### src/rtl/seg_scan_pkg.sv
// Shared constants and types for the seven-segment scanner.
// Latency: n/a (declarations only).
// Backpressure: n/a.
package seg_scan_pkg;

   localparam int         NUM_DIGITS = 6;
   localparam logic [7:0] SEG_OFF    = 8'hFF;
   localparam logic [5:0] AN_OFF     = 6'h3F;

   // Slot phase: dark gap first (anti-ghosting), then the PWM-modulated on-phase.
   typedef enum logic {
      PH_BLANK = 1'b0,
      PH_ON    = 1'b1
   } phase_t;

   // Active-low one-hot digit enable for digit d.
   function automatic logic [5:0] an_onehot(input logic [2:0] d);
      return ~(6'b000001 << d);
   endfunction

endpackage

### src/rtl/scan_timer.sv
// Slot/digit/PWM counters driving the scanner's phase decode.
// Latency: outputs are combinational views of the current counter state.
// Backpressure: en low freezes every counter; frame strobe is gated by en.
module scan_timer
   import seg_scan_pkg::*;
#(
   parameter int DWELL = 50000,
   parameter int BLANK = 1000,
   parameter int CNT_W = 16
) (
   input  logic       clk,
   input  logic       reset,
   input  logic       en,
   output logic [2:0] dig,
   output phase_t     phase,
   output logic [3:0] pwm,
   output logic       frame_strobe
);

   localparam logic [CNT_W-1:0] CNT_LAST  = CNT_W'(DWELL - 1);
   localparam logic [CNT_W-1:0] CNT_BLANK = CNT_W'(BLANK);
   localparam logic [2:0]       DIG_LAST  = 3'(NUM_DIGITS - 1);

   logic [CNT_W-1:0] cnt;
   logic [CNT_W-1:0] cnt_nxt;

   // Next slot count and phase/strobe decode of the current state.
   always_comb begin
      cnt_nxt      = (cnt == CNT_LAST) ? '0 : cnt + CNT_W'(1);
      phase        = (cnt < CNT_BLANK) ? PH_BLANK : PH_ON;
      frame_strobe = en && (cnt == '0) && (dig == 3'd0);
   end

   // Advance slot, digit and PWM counters on enabled cycles only.
   always_ff @(posedge clk) begin
      if (!reset) begin
         cnt <= '0;
         dig <= 3'd0;
         pwm <= 4'd0;
      end else if (en) begin
         cnt <= cnt_nxt;
         if (cnt == CNT_LAST)
            dig <= (dig == DIG_LAST) ? 3'd0 : dig + 3'd1;
         // pwm reads 0 on the first on-phase cycle, then counts mod 16.
         if (cnt_nxt == CNT_BLANK)
            pwm <= 4'd0;
         else if (phase == PH_ON)
            pwm <= pwm + 4'd1;
      end
   end

endmodule

### src/rtl/seg_scan_mux.sv
// Time-multiplexed seven-segment scanner with frame snapshot, blanking gap and PWM.
// Latency: one cycle from counter state to registered an/seg_out/frame_start.
// Backpressure: en low holds the scan position and blanks all outputs.
module seg_scan_mux
   import seg_scan_pkg::*;
#(
   parameter int DWELL = 50000,
   parameter int BLANK = 1000,
   parameter int CNT_W = 16
) (
   input  logic        clk,
   input  logic        reset,
   input  logic        en,
   input  logic [47:0] seg_in,
   input  logic [3:0]  bright,
   output logic [7:0]  seg_out,
   output logic [5:0]  an,
   output logic        frame_start
);

   logic [2:0]                  dig;
   phase_t                      phase;
   logic [3:0]                  pwm;
   logic                        frame_strobe;
   logic                        lit;
   logic [NUM_DIGITS-1:0][7:0]  snapshot;

   scan_timer #(
      .DWELL (DWELL),
      .BLANK (BLANK),
      .CNT_W (CNT_W)
   ) u_timer (
      .clk          (clk),
      .reset        (reset),
      .en           (en),
      .dig          (dig),
      .phase        (phase),
      .pwm          (pwm),
      .frame_strobe (frame_strobe)
   );

   // A digit is lit only in its on-phase while the PWM count is within brightness.
   always_comb begin
      lit = en && (phase == PH_ON) && (pwm <= bright);
   end

   // Snapshot at frame start so a frame never mixes old and new patterns; register outputs.
   always_ff @(posedge clk) begin
      if (!reset) begin
         snapshot    <= '1;
         seg_out     <= SEG_OFF;
         an          <= AN_OFF;
         frame_start <= 1'b0;
      end else begin
         frame_start <= frame_strobe;
         if (frame_strobe)
            snapshot <= seg_in;
         if (lit) begin
            an      <= an_onehot(dig);
            seg_out <= snapshot[dig];
         end else begin
            an      <= AN_OFF;
            seg_out <= SEG_OFF;
         end
      end
   end

endmodule

### config.mk
export PLATFORM = ihp-sg13g2
export DESIGN_NAME = seg_scan_mux
export DESIGN_NICKNAME = d
export VERILOG_FILES = /design/src/rtl/seg_scan_pkg.sv /design/src/rtl/scan_timer.sv /design/src/rtl/seg_scan_mux.sv
export SDC_FILE = /design/constraint.sdc
export NUM_CORES = 1
export LEC_CHECK = 0
export BUFFER_PORTS_ARGS = -buffer_cell sg13g2_buf_2
export CORE_MARGIN = 20
export CORE_UTILIZATION = 55
export CTS_CLUSTER_DIAMETER = 80
export CTS_CLUSTER_SIZE = 8
export DETAILED_ROUTE_END_ITERATION = 10
export MAX_ROUTING_LAYER = Metal4
export PLACE_DENSITY = 0.84
export RECOVER_POWER = 50
export SETUP_SLACK_MARGIN = 0.2
export SLEW_MARGIN = 0
export SYNTH_ARGS = -nofsm -noshare
export SYNTH_HDL_FRONTEND = slang
export SYNTH_HIERARCHICAL = 1
export SYNTH_SLANG_ARGS = --single-unit
export TNS_END_PERCENT = 20
### constraint.sdc
create_clock -name clk -period 1.8 [get_ports clk]
set_input_delay 0.18 -clock clk [delete_from_list [all_inputs] [get_ports clk]]
set_output_delay 0.18 -clock clk [all_outputs]
set_load 0.01 [all_outputs]
==> flow_metrics.tcl, run 1 <==
set metrics [dict create \
    status "finished, violations left" \
    violations "max-fanout violations" \
    num_antenna_cells 0 \
    core_um2 14100 \
    drt_iter0_drc 227 \
    routed_wirelength_mm 15.7 \
    hold_viol_final 0 \
    ir_drop_v 0.00745 \
    cap_violations 0 \
    top_layer "Metal4" \
    syn_to_final_growth_pct 23.0 \
    clk_pin_slew_ns 0.04 \
    die_y_um 161 \
    cts_buffers 17 \
    clk_latency_ns 0.34 \
    h-tree-depth 4 \
    tns_ns 0 \
    fin_nets 762 \
    powerDensity_nw_per_um2 422 \
    finalClockSkew_ns 0.00434 \
    via_count 4004 \
    die_area_um2 25800 \
    globalRouteTotalUtil 0.116 \
    overflow 0 \
    period_share 0.876 \
    cts_root_buf "buf_4" \
    grt_max_degree 17 \
    grt_pass1_wl_mm 24.8 \
    worst_slew_pin_slew_ns 0.395 \
    nWellTaps 0 \
    gp_congestion 0.612 \
    grt_antenna_before_repair 0 \
    period_needed_ns 1.58 \
    cts.path.max_buffers 2 \
    ant_nets 0 \
    synth_area_um2 8020 \
    setup.worst_path.end_class "flop" \
    core.rowCount 31 \
    wl_metal4_um 692 \
    hold_path.class "input port to flop" \
    fillers 684 \
    whs_ns 0.0421 \
    worstPathMaxFanout 8 \
    start_kind "flop" \
    drc_errors 0 \
    leakage_nw 319 \
    synth.area.top_cells "dfrbpq_1, nand2_1, nand3_1" \
    synth-main-ff-cell "dfrbpq_1" \
    arrival_ns 1.78 \
    wl_per_cell_um 22.0 \
    dp_hpwl_mm 12.5 \
    slew_violations 0 \
    timing.slew.headroom 0.842 \
    drtPass1Iterations 4 \
    max_clock_freq_mhz 635 \
    avgSynthCellArea_um2 15.8 \
    syn_inst 509 \
    rsz0062_at_grt "yes" \
    critPathRequiredTime_ns 2.00 \
    start_util 0.568 \
    yosys_register_bits 86 \
    drive_above_1_share 0.130 \
    wl_metal3_mm 6.32 \
    synth_top_area_cell "dfrbpq_1" \
    ys_seq_area_frac 0.525 \
    finalSetupViolCount 0 \
    grt_pass1_vias 3953 \
    wl_metal2_mm 8.74 \
    cts.sinks 86 \
    die_w_um 161 \
    cts_tree "done" \
    io_buffer_count 69 \
    drv_fanout 1 \
    yosys.area.top_type_share 0.525 \
    vias_per_cell 5.60 \
    yosysUniqueCellTypes 32 \
    ios 70 \
    synth_warnings 4 \
    path_class "flop to flop" \
]
## critical path, stage by stage (launching register included)
cell and delay [ns]:
dfrbpq_1 0.23, nor4_1 0.23, nand4_1 0.16, nor4_1 0.22, buf_4 0.19, buf_1 0.12
buf_2 0.13, nand2b_1 0.08, nand3_1 0.07
## logic make-up after synthesis
group / share of synthesized area
multiplexers: 0.00679
buffers and inverters: 0.0448
XOR/XNOR: 0.0217
AND/OR/NAND/NOR: 0.332
AO/OA/AOI/OAI: 0.0671
flip-flops: 0.525
other: 0.00181
## synthesized netlist by cell type, types with 8 or more instances
master     n
dfrbpq_1  86
nand2_1   83
nand3_1   54
nand2b_1  52
nor2_1    47
o21ai_1   27
nand4_1   23
buf_1     21
a21oi_1   16
nor3_1    13
a22oi_1   11
and2_1    11
inv_1      8
## report_power, final
group	internal (mW)	switching (mW)	total, mW
clock	0.687	0.494	1.18
sequential	2.59	0.0494	2.64
combinational	0.163	0.179	0.342
total	3.44	0.723	4.16
## routing by layer
| metal | track usage | vias up |
|---|---|---|
| Metal1 | - | 2114 |
| Metal2 | 0.225 | 1760 |
| Metal3 | 0.119 | 130 |
| Metal4 | 0.00211 | 0 |
| Metal5 | - | - |
## sequential cells by signal, summed over array words and instances (netlist names)
name / cells
u_timer/cnt: 16
an: 6
snapshot: 48
u_timer/pwm: 4
seg_out: 8
frame_start: 1
u_timer/dig: 3
## final timing paths
| check | end | slack (ns) | cells after the start | from |
|---|---|---|---|---|
| worst max-delay path | snapshot[8] | 0.22 | 8 | u_timer/cnt[1] |
| worst min-delay path | snapshot[25] | 0.04 | 3 | seg_in[25] |
| worst max register to register | snapshot[8] | 0.22 | 8 | u_timer/cnt[1] |
| worst min register to register | snapshot[2] | 0.33 | 2 | snapshot[2] |
## cell usage in the layout, fill, tap and decap left out, types with 5 or more instances in the layout
| master | n |
|---|---|
| xnor2_1 | 5 |
| a22oi_1 | 11 |
| buf_1 | 60 |
| buf_2 | 60 |
| a21oi_1 | 16 |
| o21ai_1 | 27 |
| nor2b_1 | 5 |
| nor2_1 | 46 |
| and2_1 | 11 |
| tiehi | 86 |
| nand2_1 | 83 |
| buf_4 | 8 |
| nand4_1 | 23 |
| nor4_1 | 5 |
| buf_8 | 16 |
| xor2_1 | 7 |
| nand2b_1 | 52 |
| nand3_1 | 54 |
| nor3_1 | 14 |
| inv_1 | 18 |
| dfrbpq_1 | 83 |
## layout make-up
type / count / area [µm²] / area share
clock buffer: 17 / 392 / 0.0397
inverter: 11 / 65.3 / 0.00662
sequential: 86 / 4220 / 0.428
multi-input combinational: 378 / 3430 / 0.348
clock inverter: 10 / 54.4 / 0.00552
tie: 86 / 624 / 0.0633
timing repair buffer: 127 / 1080 / 0.110
## through the flow
stage | utilization | cell area [µm²] | worst slack (ns) | total power [mW] | instances
6_report | 0.699 | 9860 | 0.224 | 4.16 | 715
5_1_grt | 0.699 | 9860 | 0.0951 | 4.30 | 715
4_1_cts | 0.696 | 9820 | 0.211 | 4.17 | 710
3_5_place_dp | 0.662 | 9350 | 0.0824 | 2.98 | 682
3_3_place_gp | 0.662 | 9350 | 0.163 | 2.96 | 682
2_1_floorplan | - | 8630 | 0.406 | 2.85 | 593
## timing repair
action,in CTS,in global routing
hold buffers,0,0
setup endpoints to repair,30,40
setup buffers,1,5
gates resized for setup,4,16
pin swaps,1,2
gates cloned,0,0
No activity file was read; power rests on OpenSTA's default activity.
==> inputs of run 2 (changes only) <==
--- a/config.mk
+++ b/config.mk
@@ -6,13 +6,15 @@
 export NUM_CORES = 1
 export LEC_CHECK = 0
 export BUFFER_PORTS_ARGS = -buffer_cell sg13g2_buf_2
+export CELL_PAD_IN_SITES_DETAIL_PLACEMENT = 1
+export CELL_PAD_IN_SITES_GLOBAL_PLACEMENT = 1
 export CORE_MARGIN = 20
-export CORE_UTILIZATION = 55
+export CORE_UTILIZATION = 45
 export CTS_CLUSTER_DIAMETER = 80
 export CTS_CLUSTER_SIZE = 8
 export DETAILED_ROUTE_END_ITERATION = 10
 export MAX_ROUTING_LAYER = Metal4
-export PLACE_DENSITY = 0.84
+export PLACE_DENSITY = 0.86
 export RECOVER_POWER = 50
 export SETUP_SLACK_MARGIN = 0.2
 export SLEW_MARGIN = 0
==> flow_metrics.tcl, run 2 (synthesis gave the netlist of run 1 again) <==
set metrics [dict create \
    ir_drop_v 0.00757 \
    grt_max_degree 17 \
    fin_nets 762 \
    powerDensity_nw_per_um2 424 \
    cts.sinks 86 \
    hold_buffers 0 \
    hold_viol_final 0 \
    hold_path.class "input port to flop" \
    largest_reg_flops 48 \
    worst_slew_pin_slew_ns 0.395 \
    overflow 0 \
    via_count 4045 \
    vias_per_cell 5.66 \
    power_frac_comb 0.080 \
    violations "max-fanout violations" \
    leakage_nw 421 \
    core_um2 17100 \
    tns_ns 0 \
    cts.path.max_buffers 2 \
    timing.slew.headroom 0.843 \
    seq_power_share 0.634 \
    drc_errors 0 \
    die_y_um 173 \
    period_needed_ns 1.61 \
    grt_pass1_vias 4252 \
    worst_slack_ns 0.191 \
    top_register "snapshot" \
    status "finished, violations left" \
    critPathRequiredTime_ns 2.01 \
    globalRouteTotalUtil 0.109 \
    register_area_um2 4210 \
    die_w_um 173 \
    multi_input_area_um2 3440 \
    worstPathMaxFanout 8 \
    start_util 0.469 \
    core.rowCount 34 \
    drtPass1Iterations 4 \
    drive_above_1_share 0.115 \
    drv_fanout 1 \
    num_antenna_cells 0 \
    cap_violations 0 \
    crit_chain "or4_1 -> nor2_2 -> nand4_1 -> nor4_1 -> buf_2 -> buf_1 -> buf_1 -> nand2b_1 -> nand3_1" \
    slew_violations 0 \
    grt_antenna_before_repair 0 \
    rsz0062_at_grt "yes" \
    max_clock_freq_mhz 621 \
    reg.largest.list "snapshot (48), u_timer/cnt (16), seg_out (8)" \
    pre_cts_ws_ns 0.141 \
    syn_to_final_growth_pct 22.4 \
    clk_latency_ns 0.34 \
    cts_root_buf "buf_4" \
    drt_iter0_drc 155 \
    finalSetupViolCount 0 \
    swShare 0.177 \
    h-tree-depth 4 \
    fillers 1228 \
    arrival_ns 1.82 \
    dp_hpwl_mm 13.8 \
    final_util 0.575 \
    routed_wirelength_mm 17.3 \
    path_delay_family "simple AND/OR/NAND/NOR gates" \
    ios 70 \
    ant_nets 0 \
    crit_buf_inv 3 \
    die_area_um2 30100 \
    clk_pin_slew_ns 0.04 \
    cpMostUsedCell "buf_1" \
    final_cell_mix "dfrbpq_1, tiehi, nand2_1" \
    cts_tree "done" \
    power.internal_mw 3.43 \
    p_switching_mw 0.738 \
    gp_congestion 0.673 \
    wl_per_cell_um 24.2 \
    path_class "flop to flop" \
    grt_pass1_wl_mm 27.4 \
    slowest_stage "or4_1" \
    io_buffer_count 69 \
    start_kind "flop" \
    setup.worst_path.end_class "flop" \
    pwr-share-clk 0.286 \
    finalClockSkew_ns 0.00672 \
    period_share 0.894 \
    nWellTaps 0 \
    cp_slowest_stage_delay_ns 0.27 \
    cts_buffers 17 \
]
## run 2: changes by cell type in the layout (fill, tap and decap cells not counted)
cell / before / now
nor3_1: 14 / 13
buf_4: 8 / 2
dfrbpq_2: 3 / 0
buf_1: 60 / 69
dfrbpq_1: 83 / 86
nor3_2: 0 / 1
buf_2: 60 / 57
## run 2: power groups by stage
stage | clock, mW | combinational, mW | sequential (mW)
finish | 1.19 | 0.334 | 2.64
global route | 1.29 | 0.380 | 2.65
CTS | 1.22 | 0.330 | 2.64
detailed placement | 0 | 0.325 | 2.66
global placement | 0 | 0.308 | 2.66
floorplan | 0 | 0.214 | 2.64
## run 2: metrics by stage
step           cells  hold WS [ns]  cell area, µm²  power, mW
6_report         715        0.0374            9820       4.17
5_1_grt          715       0.00854            9820       4.32
4_1_cts          712        0.0240            9820       4.19
3_5_place_dp     683         0.311            9350       2.99
3_3_place_gp     683         0.308            9350       2.97
2_1_floorplan    593         0.295            8630       2.85
## run 2: path summary, 6_finish.rpt
kind / startpoint / endpoint / cells after the start / slack, ns
max: u_timer/cnt[11] / snapshot[0] / 9 / 0.19
min: seg_in[38] / snapshot[38] / 3 / 0.04
min reg2reg: snapshot[29] / snapshot[29] / 2 / 0.32
max reg2reg: u_timer/cnt[11] / snapshot[0] / 9 / 0.19
## run 2: repair_timing
| item | in CTS | in global routing |
|---|---|---|
| setup endpoints to repair | 44 | 45 |
| pin swaps | 2 | 0 |
| setup buffers | 2 | 3 |
| resized for setup | 4 | 3 |
## run 2: layout make-up
| type | count | share of cell area |
|---|---|---|
| Timing Repair Buffer | 127 | 0.105 |
| Tie cell | 86 | 0.0636 |
| Sequential cell | 86 | 0.429 |
| Inverter | 11 | 0.00665 |
| Clock inverter | 10 | 0.00554 |
| Clock buffer | 17 | 0.0399 |
| Multi-Input combinational cell | 378 | 0.350 |
## run 2: layer usage
layer   track usage  wire (µm)
Metal2        0.201       9270
Metal4            0        443
Metal5            -          0
Metal3        0.122       7610
## run 2: tightest hold or removal path: cells and delay by family
family        cells  cell delay (ns)
buf+inv           1             0.06
simple gates      2             0.11
